[src/rtl/bouncebox_src.sv]
// rtl/bouncebox_src.sv - bouncing white box over a gradient with a red border, fed to the HDMI encoder
// Raster position follows the encoder strobes; o_pixel is registered from the next-state counters.
module bouncebox_src #(
  parameter int H_ACTIVE = 640,
  parameter int V_ACTIVE = 480,
  parameter int BOX_W    = 32,
  parameter int BOX_H    = 32,
  parameter int STEP     = 2
) (
  input  logic        i_pixclk,
  input  logic        i_reset,
  input  logic        i_rd,
  input  logic        i_newline,
  input  logic        i_newframe,
  output logic [23:0] o_pixel
);

  localparam logic [11:0] H_LIM  = 12'(H_ACTIVE);
  localparam logic [11:0] V_LIM  = 12'(V_ACTIVE);
  localparam logic [11:0] X_STOP = 12'(H_ACTIVE - BOX_W);
  localparam logic [11:0] Y_STOP = 12'(V_ACTIVE - BOX_H);
  localparam logic [11:0] STEP_W = 12'(STEP);

  logic [11:0] col_q, col_d, row_q, row_d;
  logic [11:0] bx_q, bx_d, by_q, by_d;
  logic        dx_q, dx_d, dy_q, dy_d;
  logic [7:0]  frm_q, frm_d;
  logic [23:0] pixel_q, pixel_d;

  // Returns {direction, position} after one frame of motion along one axis.
  function automatic logic [12:0] bounce(input logic [11:0] pos, input logic dir,
                                         input logic [11:0] stop);
    logic [12:0] sum;
    sum = {1'b0, pos} + {1'b0, STEP_W};
    if (dir) begin
      if (sum >= {1'b0, stop}) return {1'b0, stop};
      else                     return {1'b1, sum[11:0]};
    end else begin
      if (pos <= STEP_W) return {1'b1, 12'd0};
      else               return {1'b0, pos - STEP_W};
    end
  endfunction

  always_comb begin
    col_d = col_q;
    row_d = row_q;
    bx_d  = bx_q;
    by_d  = by_q;
    dx_d  = dx_q;
    dy_d  = dy_q;
    frm_d = frm_q;
    if (i_newframe) begin
      col_d          = 12'd0;
      row_d          = 12'd0;
      frm_d          = frm_q + 8'd1;
      {dx_d, bx_d}   = bounce(bx_q, dx_q, X_STOP);
      {dy_d, by_d}   = bounce(by_q, dy_q, Y_STOP);
    end else if (i_newline) begin
      col_d = 12'd0;
      if (row_q < V_LIM) row_d = row_q + 12'd1;
    end else if (i_rd) begin
      if (col_q < H_LIM) col_d = col_q + 12'd1;
    end
  end

  logic [12:0] bx_end, by_end;
  logic        in_box, on_border;

  always_comb begin
    bx_end    = {1'b0, bx_d} + 13'(BOX_W);
    by_end    = {1'b0, by_d} + 13'(BOX_H);
    in_box    = (col_d >= bx_d) && ({1'b0, col_d} < bx_end) &&
                (row_d >= by_d) && ({1'b0, row_d} < by_end);
    on_border = (col_d == 12'd0) || (col_d == H_LIM - 12'd1) ||
                (row_d == 12'd0) || (row_d == V_LIM - 12'd1);
    pixel_d   = {col_d[7:0], row_d[7:0], frm_d};
    if (col_d >= H_LIM || row_d >= V_LIM) pixel_d = 24'h000000;
    else if (in_box)                      pixel_d = 24'hFFFFFF;
    else if (on_border)                   pixel_d = 24'hFF0000;
  end

  always_ff @(posedge i_pixclk or posedge i_reset) begin
    if (i_reset) begin
      col_q   <= 12'd0;
      row_q   <= 12'd0;
      bx_q    <= 12'd0;
      by_q    <= 12'd0;
      dx_q    <= 1'b1;
      dy_q    <= 1'b1;
      frm_q   <= 8'd0;
      pixel_q <= 24'h000000;
    end else begin
      col_q   <= col_d;
      row_q   <= row_d;
      bx_q    <= bx_d;
      by_q    <= by_d;
      dx_q    <= dx_d;
      dy_q    <= dy_d;
      frm_q   <= frm_d;
      pixel_q <= pixel_d;
    end
  end

  assign o_pixel = pixel_q;

endmodule

[config.mk]
export PLATFORM = ihp-sg13g2
export DESIGN_NAME = bouncebox_src
export DESIGN_NICKNAME = d
export VERILOG_FILES = /design/src/rtl/bouncebox_src.sv
export SDC_FILE = /design/constraint.sdc
export NUM_CORES = 1
export LEC_CHECK = 0
export ABC_AREA = 1
export BUFFER_PORTS_ARGS = -buffer_cell sg13g2_buf_4
export CAP_MARGIN = 20
export CORE_UTILIZATION = 65
export CTS_BUF_LIST = sg13g2_buf_4
export DETAILED_ROUTE_END_ITERATION = 12
export PLACE_DENSITY = 0.93
export SLEW_MARGIN = 40
export SYNTH_ARGS = -nofsm -noshare
export SYNTH_HDL_FRONTEND = slang
export SYNTH_SLANG_ARGS = --single-unit
[constraint.sdc]
create_clock -name i_pixclk -period 5.85 [get_ports i_pixclk]
set_input_delay 0.585 -clock i_pixclk [delete_from_list [all_inputs] [get_ports i_pixclk]]
set_output_delay 0.585 -clock i_pixclk [all_outputs]
set_load 0.005 [all_outputs]
# After elaboration in Yosys (flattened, before gate mapping)
# Index checks and enable logic that the tools add are counted.
[word_totals]
regBits = 82
in_bits = 5
out_inout_bits = 24
wordCells = 59
[classes]
reduce_logical = 9
addsub = 9
n_lt_le_gt_ge = 12
eq_ne = 2
mux = 19
[ops]
columns = ["op", "n"]
rows = [
  ["12-bit 2-to-1 mux", 9],
  ["13-bit 2-to-1 mux", 6],
  ["24-bit 2-to-1 mux", 3],
  ["12-bit by 2-bit adder with 13-bit output (second input constant)", 2],
  ["12-bit by 6-bit adder with 13-bit output (second input constant)", 2],
  ["12-bit by 13-bit < comparator with 1-bit output", 2],
  ["12-bit by 1-bit adder with 12-bit output (second input constant)", 2],
  ["12-bit greater-or-equal comparator", 2],
  ["12-bit by 2-bit <= comparator with 1-bit output (second input constant)", 2],
  ["12-bit logical NOT", 2],
  ["12-bit by 2-bit subtractor with 12-bit output (second input constant)", 2],
  ["13-bit by 10-bit greater-or-equal comparator with 1-bit output (second input constant)", 1],
  ["13-bit by 9-bit greater-or-equal comparator with 1-bit output (second input constant)", 1],
  ["12-bit by 10-bit equality test with 1-bit output (second input constant)", 1],
  ["12-bit by 9-bit equality test with 1-bit output (second input constant)", 1],
  ["12-bit by 10-bit greater-or-equal comparator with 1-bit output (second input constant)", 1],
  ["12-bit by 9-bit greater-or-equal comparator with 1-bit output (second input constant)", 1],
  ["12-bit by 10-bit < comparator with 1-bit output (second input constant)", 1],
  ["12-bit by 9-bit < comparator with 1-bit output (second input constant)", 1],
  ["8-bit by 1-bit adder with 8-bit output (second input constant)", 1],
  ["8-bit 2-to-1 mux", 1],
  ["1-bit logical OR", 4],
  ["1-bit logical AND", 3],
]

# Logic depth before layout (Yosys ltp)
# Gate-level depths: netlist of the first run.
[logic_depth]
depth_word = 12
mapped_depth = 31

# Worst setup path after synthesis of the first run
# OpenSTA, ideal clock, no wires.
[synth_path]
path_kind = "input to register"
start = "input port i_rd"
end = "register pixel_q[13] (netlist: o_pixel[13])"
path_stages = 18
n_path_buf = 2
slack_ns = 3.392
arrival_time_ns = 2.330
setup_time_ns = 0.128
cell_sequence = "inv_1 > nor3_2 > nand2_1 > nor2_2 > nand2_1 > nor3_2 > nand3_1 > nor2_1 > inv_1 > nor2_1 > inv_1 > nand3_1 > buf_2 > nand2_1 > a221oi_1 > nand2_2 > dlygate4sd2_1 > a21oi_2"
[synth_via]
elab_chain_cells = 10
elab_cells_between_ends = 18
classes_between = "order compare: 3; eq/ne: 1; mux: 6; reduce/logical: 8"
[synth_rtl]
columns = ["element", "line", "rtl"]
rows = [
  ["from (decl)", "12", "input logic i_rd,"],
  ["12-bit 2-to-1 mux *", "61", "end else if (i_rd) begin"],
  ["12-bit 2-to-1 mux *", "58", "end else if (i_newline) begin"],
  ["12-bit 2-to-1 mux *", "52", "if (i_newframe) begin"],
  ["branches (longest 6 deep; another with 12-bit by 13-bit < comparator with 1-bit output)", "-", ""],
  ["24-bit 2-to-1 mux *", "77", "if (col_d >= H_LIM || row_d >= V_LIM) pixel_d = 24'h000000;"],
  ["net pixel_d[13]", "28", "logic [23:0] pixel_q, pixel_d;"],
  ["to (signal assigned)", "100", "pixel_q <= pixel_d;"],
  ["to (decl)", "28", ""],
]
# Mark *: on every way through the listed nets, which the timed path passes.
# A chain may end at the register's enable or synchronous reset.

# Worst setup path in the final report of the first run
[layout_path]
start = "register by_q[1]"
end = "register pixel_q[12] (netlist: o_pixel[12])"
[layout_via]
elab_chain_cells = 10
elab_cells_between_ends = 15
classes_between = "add/sub: 3; order compare: 4; mux: 6; reduce/logical: 2"
[layout_rtl]
columns = ["element", "line", "rtl"]
rows = [
  ["from (decl)", "25", "logic [11:0] bx_q, bx_d, by_q, by_d;"],
  ["from (signal assigned)", "96", "by_q <= by_d;"],
  ["12-bit by 2-bit adder with 13-bit output", "34", "sum = {1'b0, pos} + {1'b0, STEP_W};"],
  ["13-bit by 9-bit greater-or-equal comparator with 1-bit output", "36", "if (sum >= {1'b0, stop}) return {1'b0, stop};"],
  ["13-bit 2-to-1 mux", "36", ""],
  ["13-bit 2-to-1 mux", "35", "if (dir) begin"],
  ["12-bit 2-to-1 mux *", "52", ""],
  ["12-bit by 6-bit adder with 13-bit output or 12-bit greater-or-equal comparator (tied branches)", "71, 73", ""],
  ["12-bit by 13-bit < comparator with 1-bit output or 1-bit logical AND (tied branches)", "73, 72", ""],
  ["1-bit logical AND *", "73", "(row_d >= by_d) && ({1'b0, row_d} < by_end);"],
  ["24-bit 2-to-1 mux *", "78", "else if (in_box) pixel_d = 24'hFFFFFF;"],
  ["24-bit 2-to-1 mux *", "77", ""],
  ["net pixel_d[12]", "28", ""],
]
# The timed path passes the listed nets; every way through them passes the cells marked *.

==> metrics.md, run 1 <==
| Metric | Value |
|---|---|
| Status | `complete, but fails checks` |
| Failing checks | `max-fanout violations` |
| Antenna-violating nets left | `0` |
| Leakage Power | `0.3105 uW` |
| DR iter-0 viols | `486` |
| Number of I/O port buffers | `28` |
| Tightest Hold Check Type | `register to register` |
| Synth Area per Inst | `13.49 um2` |
| Worst slew margin | `87.79%` |
| Resize count post-CTS | `0` |
| CP Capture Type | `register` |
| Post-Syn Nets | `695` |
| Fin crit period | `3.081 ns` |
| WHS Endpoint | `row_q[11]$_DFF_PP0_` |
| Initial Util | `66.75%` |
| Post-DR wirelength/cell | `23.26 um` |
| WS Path Type | `register to register` |
| Final Max Slew Viols | `0` |
| Layout fillers | `619` |
| CTS Hold Buffers Added | `0` |
| Hold_sp | `row_q[11]$_DFF_PP0_` |
| Setup bufs post-CTS | `0` |
| Io pins | `29` |
| Via density | `6.436` |
| Unrepaired setup endpoints after global routing | `false` |
| Area growth syn-to-layout | `6.781%` |
| Worst Skew | `0.008875 ns` |
| Syn. warnings | `1` |
| Number of detailed-routing iterations run before antenna repair | `5` |
| Pins over their fanout limit | `1` |
| CP Launch Type | `register` |
| Final core utilization | `71.28%` |
| CTS tree | `done` |
| Most area-hungry cell type in the Yosys netlist | `dfrbpq_1` |
| Synth top area share | `43.14%` |
| Synth area leaders | `dfrbpq_1 43%, nand2_1 11%, nor2_1 5.8%` |
| Htree depth | `4` |
| First-pass GRT wire length | `28320 um` |
| Core area | `13950 um2` |
| Cell variety after synth | `33` |
| Core Rows | `31` |
| Max-cap violations | `0` |
| R2R setup slack | `2.77 ns` |
| Tcrit/Tclk final | `52.66%` |
| Count of final hold-check violations | `0` |
| Number of CTS-inserted buffers | `17` |
| Placer Congestion | `0.4630` |
| Skew-Pair Late Insertion Delay | `0.29 ns` |
| FMAX | `0.3246 GHz` |
| GRT Overall Usage | `10.17%` |
| Top FF cell, synth | `dfrbpq_1` |
| Chip width | `154.7 um` |
| Synthesis-stage register bit count | `82` |
| RR Endpoint | `o_pixel[12]$_DFF_PP0_` |
| WP data arrival | `3.24 ns` |
| N_taps | `0` |
| Worst slew pin tran | `0.3061 ns` |
| Total routed wirelength | `17560 um` |
| CTS root buf | `buf_4` |
| CP max FO | `8` |
| WHS Path Cells | `2` |
| Synthesized area | `9312 um2` |
| Pre-CTS setup slack | `2.892 ns` |
| Cells after Synth | `690` |
| Power Total | `1587 uW` |
| Final nets | `748` |
| VDD IR max | `3593 uV` |
| Total power divided by cell area | `159.6 nW/um2` |
| Initial antenna violation count | `0` |
| Vias in the first global route | `4489` |
| Reg2reg path depth | `20` |
| Post-synthesis sequential area ratio | `43.14%` |
| # DRC | `0` |
| Clk pin slew, worst setup/hold paths | `0.05 ns` |
| Finish-stage setup viols | `0` |
| Worst EP required | `6.01 ns` |
| Total congestion overflow | `0` |
| Maximum buffer depth of the clock tree | `2` |
| Area of the die | `23930 um2` |
| Vias after detailed routing | `4859` |
| Ant. Diodes | `0` |
| Final TNS setup | `0 ns` |
| Share of cells above drive strength 1 | `13.64%` |
| Largest net degree at the start of global routing | `17` |
| Chip height | `154.7 um` |
| Final worst slack | `2.769 ns` |
| Hpwl dp | `13550 um` |
| Worst R2R Start | `by_q[1]$_DFF_PP0_` |
| CTS sink count | `82` |
==> flip-flops by register name, summed over array words and instances (netlist names) <==
| signal | cells |
|---|---|
| frm_q | 8 |
| o_pixel | 24 |
| by_q | 12 |
| dy_q | 1 |
| bx_q | 12 |
| row_q | 12 |
| dx_q | 1 |
| col_q | 12 |
==> through the flow <==
stage	hold slack, ns	instance area (um2)	instances
after global placement	0.2685	9620	724
after detailed placement	0.2868	9620	724
after global routing	0.3119	9943	755
after CTS	0.3025	9943	755
after floorplan	0.2560	9312	690
final	0.2992	9943	755
==> worst max-delay path by stage <==
| stage | from | to | cells after the start |
|---|---|---|---|
| after CTS | by_q[1]$_DFF_PP0_ | o_pixel[12]$_DFF_PP0_ | 20 |
| after detailed placement | by_q[1]$_DFF_PP0_ | o_pixel[12]$_DFF_PP0_ | 20 |
| after global placement | i_newline | o_pixel[6]$_DFF_PP0_ | 24 |
| final | by_q[1]$_DFF_PP0_ | o_pixel[12]$_DFF_PP0_ | 20 |
| after floorplan | i_rd | o_pixel[13]$_DFF_PP0_ | 18 |
| after global routing | by_q[1]$_DFF_PP0_ | o_pixel[12]$_DFF_PP0_ | 20 |
==> Yosys cell counts (2+ instances only) <==
cell,instances
nand2b_1,16
buf_1,10
o21ai_1,24
and2_1,6
nor3_2,5
buf_8,6
nor2b_1,12
nor4_1,6
buf_2,4
nand4_1,10
a21oi_2,21
dfrbpq_1,82
nor3_1,13
a21o_1,3
buf_4,4
or2_1,2
nor2b_2,3
nor2_1,74
xnor2_1,17
inv_4,2
xor2_1,8
nor2_2,11
inv_2,2
a21oi_1,35
nand3_1,39
inv_1,95
nand2_2,13
a22oi_1,17
nand2_1,146
==> cell type report <==
cell class	count	area [um2]	share of cell area [%]
clock buffers	17	246.8	2.482
clock inverters	14	76.20	0.7664
inverters	99	553.4	5.566
multi-input cells	484	4418	44.43
flip-flops and latches	82	4017	40.40
repair buffers	59	631.4	6.350
==> cells in the final DEF, fill, tap and decap left out, drive strengths merged <==
| cell type | instances |
|---|---|
| dfrbpq | 82 |
| and2 | 6 |
| nand2 | 159 |
| nand2b | 17 |
| o21ai | 24 |
| inv | 113 |
| a21oi | 56 |
| nor2 | 85 |
| nor3 | 18 |
| a221oi | 1 |
| or2 | 2 |
| buf | 76 |
| nor4 | 6 |
| xor2 | 8 |
| a22oi | 17 |
| xnor2 | 17 |
| nor2b | 15 |
| nand4 | 10 |
| a21o | 3 |
| nand3 | 39 |
| nand3b | 1 |
==> critical path: stages, from the launching register on <==
cell and delay, ns:
dfrbpq_1 0.26, nand3_1 0.19, nor2_2 0.13, nand3_1 0.22
nand3_1 0.11, nand3_1 0.27, o21ai_1 0.16, o21ai_1 0.17
nor2_2 0.11, nand3_1 0.18, nand2b_2 0.18, xnor2_1 0.14
inv_1 0.08, a22oi_1 0.09, nand2_1 0.09, nand2_2 0.04
nand2_2 0.05, nor2_2 0.06, nand2_2 0.10, buf_1 0.21
a21oi_2 0.11
==> power breakdown <==
| group | total, uW | internal [uW] | switching [uW] |
|---|---|---|---|
| clock | 252 | 113 | 139 |
| combinational | 407 | 157 | 250 |
| sequential | 927 | 864 | 63.3 |
| total | 1590 | 1130 | 452 |
==> logic make-up (layout without fill, tap and decap cells) <==
kind of cell / Yosys count / count (layout) / share of synthesized area [%]
compound gates: 101 / 101 / 11.57
xor+xnor: 25 / 25 / 3.897
buf+inv: 124 / 189 / 9.412
flops: 82 / 82 / 43.14
simple gates: 358 / 358 / 31.98
==> routing by layer <==
layer,vias up,GRT usage [%],wire length (um)
Metal2,2170,29.18,9634
Metal5,-,0,26
Metal4,6,0.7453,1577
Metal3,293,12.84,6320
Metal1,2390,-,-
(Power assumes the default switching activity.)
==> run 2, diff against run 1 <==
Settings changed: CORE_UTILIZATION 65 to 57, PLACE_DENSITY 0.93 to 0.87.
Clock period 5.85 ns to 2.7 ns, I/O delays scaled along.
==> run 2 against run 1 <==
  * Worst setup slack worse by 2.7 ns
  * Die area up 11%
  * Via count up 1.3%
  * Global-route usage down 1.4 points
  * Critical endpoint is now o_pixel[11]$_DFF_PP0_
  * Cell count up 5.3%
  * Total power up 120%
  * Clock power up 110%
  * Register-to-register slack worse by 2.7 ns
  * The run still ends with max-fanout violations unresolved
  * Flip-flop and latch count unchanged
  * Critical path type unchanged
  * Clock skew down 0.0022 ns
  * Largest cell class unchanged
  * Non-clock buffer count up 40
  * First-iteration DRC count down 3.1%
==> metrics.md, run 2 (synthesis gave the netlist of run 1 again) <==
| Metric | Value |
|---|---|
| Chip height | `162.8 um` |
| Ant. Diodes | `0` |
| Final nets | `788` |
| Worst setup endpoint | `o_pixel[11]$_DFF_PP0_` |
| Failing checks | `max-fanout violations` |
| Total routed wirelength | `17660 um` |
| Core area | `15870 um2` |
| CTS sink count | `82` |
| # DRC | `0` |
| Max-cap violations | `0` |
| Worst slew margin | `89.65%` |
| Via density | `6.191` |
| Status | `complete, but fails checks` |
| Post-placement cell area | `9671 um2` |
| Worst slew pin tran | `0.2596 ns` |
| Vias after detailed routing | `4922` |
| CTS tree | `done` |
| R2R setup slack | `0.12 ns` |
| Number of CTS-inserted buffers | `17` |
| Placer Congestion | `0.4549` |
| Skew-Pair Late Insertion Delay | `0.29 ns` |
| GRT Overall Usage | `8.813%` |
| Multi-input logic area | `4485 um2` |
| Number of I/O port buffers | `28` |
| CTS Hold Buffers Added | `0` |
| Placed insts | `728` |
| Hold WS | `0.1766 ns` |
| Tcrit/Tclk final | `95.60%` |
| Area growth syn-to-layout | `11.42%` |
| Number of detailed-routing iterations run before antenna repair | `5` |
| Total power divided by cell area | `337.2 nW/um2` |
| Commonest non-fill, non-tap cell in the layout | `nand2_1` |
| Htree depth | `4` |
| CP Launch Type | `register` |
| Pins over their fanout limit | `1` |
| Largest register FFs | `24` |
| Core Rows | `33` |
| First-pass GRT wire length | `27590 um` |
| Count of final hold-check violations | `0` |
| N_taps | `0` |
| Chip width | `162.8 um` |
| WP data arrival | `2.74 ns` |
| Initial Util | `58.68%` |
| Largest net degree at the start of global routing | `17` |
| CP Capture Type | `register` |
| Worst R2R Start | `by_q[1]$_DFF_PP0_` |
| WS Path Type | `register to register` |
| Initial antenna violation count | `0` |
| Worst EP required | `2.86 ns` |
| Share of cells above drive strength 1 | `16.73%` |
| Finish-stage setup viols | `0` |
| Maximum buffer depth of the clock tree | `2` |
| Register Area | `4026 um2` |
| Total congestion overflow | `0` |
| Hold_sp | `i_newframe` |
| VDD IR max | `5672 uV` |
| Layout fillers | `768` |
| Leakage Power | `0.4045 uW` |
| RR Endpoint | `o_pixel[11]$_DFF_PP0_` |
| Vias in the first global route | `4523` |
| Area of the die | `26510 um2` |
| Io pins | `29` |
| Most frequent cells in the layout | `143 x nand2_1, 108 x inv_1, 77 x dfrbpq_1` |
| Hpwl dp | `13200 um` |
| Final Max Slew Viols | `0` |
| Antenna-violating nets left | `0` |
| Unrepaired setup endpoints after global routing | `true` |
| DR iter-0 viols | `471` |
| Fin crit period | `2.581 ns` |
| FMAX | `0.3874 GHz` |
| CP Launch Point | `by_q[1]$_DFF_PP0_` |
| Post-DR wirelength/cell | `22.22 um` |
| Reg2reg path depth | `24` |
| Power Total | `3498 uW` |
| CTS root buf | `buf_4` |
| Worst Skew | `0.006654 ns` |
| Clk pin slew, worst setup/hold paths | `0.05 ns` |
| Tightest Hold Check Type | `input pin to register` |
| Final instance area | `10370 um2` |
| CP max FO | `6` |
| Final non-filler cell total | `795` |
| Final TNS setup | `0 ns` |
-- run 2: cell type report --
type	count	share of cell area, %
Multi-Input combinational cell	484	43.23
Sequential cell	82	38.81
Timing Repair Buffer	99	9.496
Inverter	99	5.352
Clock buffer	17	2.378
Clock inverter	14	0.7345
-- run 2: worst max-delay path, stage by stage (launching register included) --
cell and delay (ns):
dfrbpq_2 0.21, nand3_1 0.15, nor2_2 0.12, nand3_1 0.11, nand3_1 0.09, nand3_1 0.23
o21ai_1 0.17, o21ai_1 0.11, buf_1 0.13, xnor2_1 0.13, a22oi_1 0.10, nand2_1 0.07
nand2_1 0.05, nand2_1 0.07, nand2_1 0.05, nand2_1 0.05, nand2_1 0.04, nand2_1 0.06
nand2_2 0.04, nand2_2 0.06, nor2_2 0.07, nand2_2 0.08, buf_8 0.10, buf_1 0.09
a21oi_2 0.07
-- run 2: what timing repair did --
item / CTS / global route
setup buffers: 5 / 31
setup endpoints to repair: 11 / 24
resized for setup: 0 / 26
pin swaps: 2 / 20
-- run 2: power by group --
group	switching [uW]	internal (uW)	total, uW
clock	287	245	533
sequential	126	1880	2000
combinational	577	383	960
total	991	2510	3500
-- run 2: worst min-delay path by stage --
stage                                to  depth (start not counted)  slack [ns]
floorplan           row_q[11]$_DFF_PP0_                          2        0.26
global placement    row_q[11]$_DFF_PP0_                          2        0.27
detailed placement   frm_q[7]$_DFF_PP0_                          1        0.28
CTS                    dx_q$_DFFE_PP1P_                          2        0.16
global route           dx_q$_DFFE_PP1P_                          2        0.15
finish                 dx_q$_DFFE_PP1P_                          2        0.18
-- run 2: stage by stage --
| step | worst slack [ns] | utilization (%) |
|---|---|---|
| 3_3_place_gp | 0.1131 | 60.95 |
| 2_1_floorplan | 0.4304 | - |
| 6_report | 0.1188 | 65.39 |
| 5_1_grt | -0.1267 | 65.39 |
| 4_1_cts | 0.01153 | 63.21 |
| 3_5_place_dp | -0.01895 | 60.95 |
-- run 2: layer usage --
layer   vias up  GRT usage, %  share of wire [%]  wire, um
Metal5        -             0                  0         0
Metal4        0       0.06938                7.6      1344
Metal3      273         11.85                 36      6397
Metal2     2189         24.87                 56      9920
Metal1     2460             -                  -         -
==> run 3, diff against run 2 <==
Settings changed: CORE_UTILIZATION 57 to 63, PLACE_DENSITY 0.87 to 0.91.
Clock period 2.7 ns to 2.5 ns, I/O delays scaled along.
==> run 3 against run 2 <==
  * The run ends with max-fanout violations, negative setup slack unresolved
  * Non-clock buffer count rose by 34
  * Critical path depth decreased by 3
  * Sequential power up 8%
  * Worst hold slack better by 0.018 ns
  * Via count rose by 6.1%
  * Maximum frequency rose by 1.3%
  * First-iteration DRC count shrank 16%
  * Critical path type unchanged
==> metrics.md, run 3 (synthesis gave the netlist of run 1 again) <==
| Metric | Value |
|---|---|
| Final non-filler cell total | `829` |
| Chip height | `156.6 um` |
| Total routed wirelength | `19240 um` |
| Clk pin slew, worst setup/hold paths | `0.05 ns` |
| Final nets | `822` |
| Final worst slack | `-0.04767 ns` |
| Worst Skew | `0.008713 ns` |
| Share of cells above drive strength 1 | `17.25%` |
| Final instance area | `10680 um2` |
| WHS Path Cells | `2` |
| Count of final hold-check violations | `0` |
| CTS Hold Buffers Added | `0` |
| Leakage Power | `0.2968 uW` |
| FMAX | `0.3925 GHz` |
| Worst slew pin tran | `0.2938 ns` |
| R2R setup slack | `-0.05 ns` |
| Max stage delay on crit path | `0.22 ns` |
| # DRC | `0` |
| Chip width | `156.6 um` |
| Crit path cell chain | `nand3_1 > nor2_2 > nand3_1 > nand3_1 > nand3_1 > o21ai_1 > o21ai_1 > nor2_2 > nand3_1 > buf_1 > xnor2_1 > a22oi_1 > nand2_1 > nand2_1 > nand2_2 > nand2_2 > nand2_2 > nor2_2 > nand2_2 > buf_8 > a21oi_2` |
| First-pass GRT wire length | `29740 um` |
| Ant. Diodes | `0` |
| CTS tree | `done` |
| Total congestion overflow | `0` |
| Sw frac | `29.13%` |
| CP Launch Type | `register` |
| Seq pwr share | `55.7%` |
| Placed insts | `739` |
| Number of detailed-routing iterations run before antenna repair | `4` |
| Switch Pwr | `1130 uW` |
| Gate power share | `29.1%` |
| GRT Overall Usage | `10.41%` |
| Fin crit period | `2.548 ns` |
| Largest net degree at the start of global routing | `17` |
| Area of the die | `24520 um2` |
| Power Total | `3880 uW` |
| Tcrit/Tclk final | `101.9%` |
| Total power divided by cell area | `363.4 nW/um2` |
| WP data arrival | `2.70 ns` |
| CP max FO | `8` |
| Most used cell along the critical path | `nand3_1` |
| Worst EP required | `2.66 ns` |
| Number of I/O port buffers | `28` |
| Core area | `14170 um2` |
| Via density | `6.302` |
| Max-cap violations | `0` |
| Most frequent cells in the layout | `140 x nand2_1, 106 x inv_1, 95 x buf_1` |
| Vias in the first global route | `4798` |
| Unrepaired setup endpoints after global routing | `true` |
| Int Power | `2749 uW` |
| Pins over their fanout limit | `1` |
| Final Max Slew Viols | `0` |
| Clock Power Share | `15.3%` |
| Commonest non-fill, non-tap cell in the layout | `nand2_1` |
| Hold WS | `0.1943 ns` |
| WS Path Type | `register to register` |
| Post-placement cell area | `9789 um2` |
| Number of CTS-inserted buffers | `17` |
| CTS sink count | `82` |
| Core Rows | `31` |
| Area growth syn-to-layout | `14.67%` |
| Status | `complete, but fails checks` |
| VDD IR max | `5760 uV` |
| CP Capture Type | `register` |
| Initial Util | `65.69%` |
| DR iter-0 viols | `395` |
| Largest register FFs | `24` |
| Tightest Hold Check Type | `input pin to register` |
| Placer Congestion | `0.4608` |
| Worst slew margin | `88.28%` |
| Slowest cell on the critical path | `dfrbpq_2` |
| Post-DR wirelength/cell | `23.21 um` |
| Antenna-violating nets left | `0` |
| CTS root buf | `buf_4` |
| Htree depth | `4` |
| Maximum buffer depth of the clock tree | `2` |
| Reg2reg path depth | `21` |
| Initial antenna violation count | `0` |
| Finish-stage setup viols | `24` |
| Skew-Pair Late Insertion Delay | `0.29 ns` |
| Failing checks | `max-fanout violations, negative setup slack` |
| Vias after detailed routing | `5224` |
| Hpwl dp | `13440 um` |
| N_taps | `0` |
| Io pins | `29` |
## run 3: cell types whose count changed in the layout (fill, tap and decap cells not counted), sizes merged
cell	delta
buf	+34
## run 3: per-layer routing
layer | track usage, % | routed length (um) | up-vias
Metal1 | - | - | 2540
Metal5 | 0 | 26 | -
Metal3 | 13.93 | 7033 | 289
Metal4 | 0.5041 | 1690 | 4
Metal2 | 28.98 | 10490 | 2391
## run 3: final cells by class
type | instances | area (um2)
inverters | 99 | 558.8
multi-input cells | 484 | 4521
clock buffers | 17 | 246.8
clock inverters | 14 | 76.20
repair buffers | 133 | 1246
fillers | 573 | 3496
flip-flops and latches | 82 | 4028
## run 3: worst max-delay path: cells and delay by family, from the launching register on
kind | cells | cell delay, ns
AND/OR/NAND/NOR | 14 | 1.39
AO/OA/AOI/OAI | 4 | 0.45
buffers and inverters | 2 | 0.24
flip-flops | 1 | 0.22
XOR/XNOR | 1 | 0.12
## run 3: timing repair
item	in CTS	in global routing
pin swaps	12	32
setup buffers	22	38
resized for setup	6	24
endpoints found under the setup margin	24	24
## run 3: final timing paths
check | start | to
worst max-delay path | by_q[2]$_DFF_PP0_ | o_pixel[9]$_DFF_PP0_
worst min-delay path | i_newframe | dx_q$_DFFE_PP1P_
worst max register to register | by_q[2]$_DFF_PP0_ | o_pixel[9]$_DFF_PP0_
worst min register to register | frm_q[0]$_DFF_PP0_ | frm_q[0]$_DFF_PP0_
max in group asynchronous | i_reset | col_q[3]$_DFF_PP0_
min in group asynchronous | i_reset | o_pixel[16]$_DFF_PP0_
## run 3: power by group through the flow
stage / registers, uW / logic (uW) / clock network (uW)
floorplan: 2120 / 823 / 0
global placement: 2160 / 913 / 0
detailed placement: 2170 / 969 / 0
CTS: 2150 / 1010 / 591
global route: 2170 / 1250 / 645
finish: 2160 / 1130 / 592
## run 3: stage by stage
step           util [%]  setup TNS [ns]  setup WS (ns)
2_1_floorplan         -               0         0.2304
3_3_place_gp      69.06               0        0.09266
3_5_place_dp      69.06         -0.8873       -0.06613
4_1_cts           72.80               0      0.0007820
5_1_grt           75.33          -6.831        -0.3059
6_report          75.33         -0.7696       -0.04767
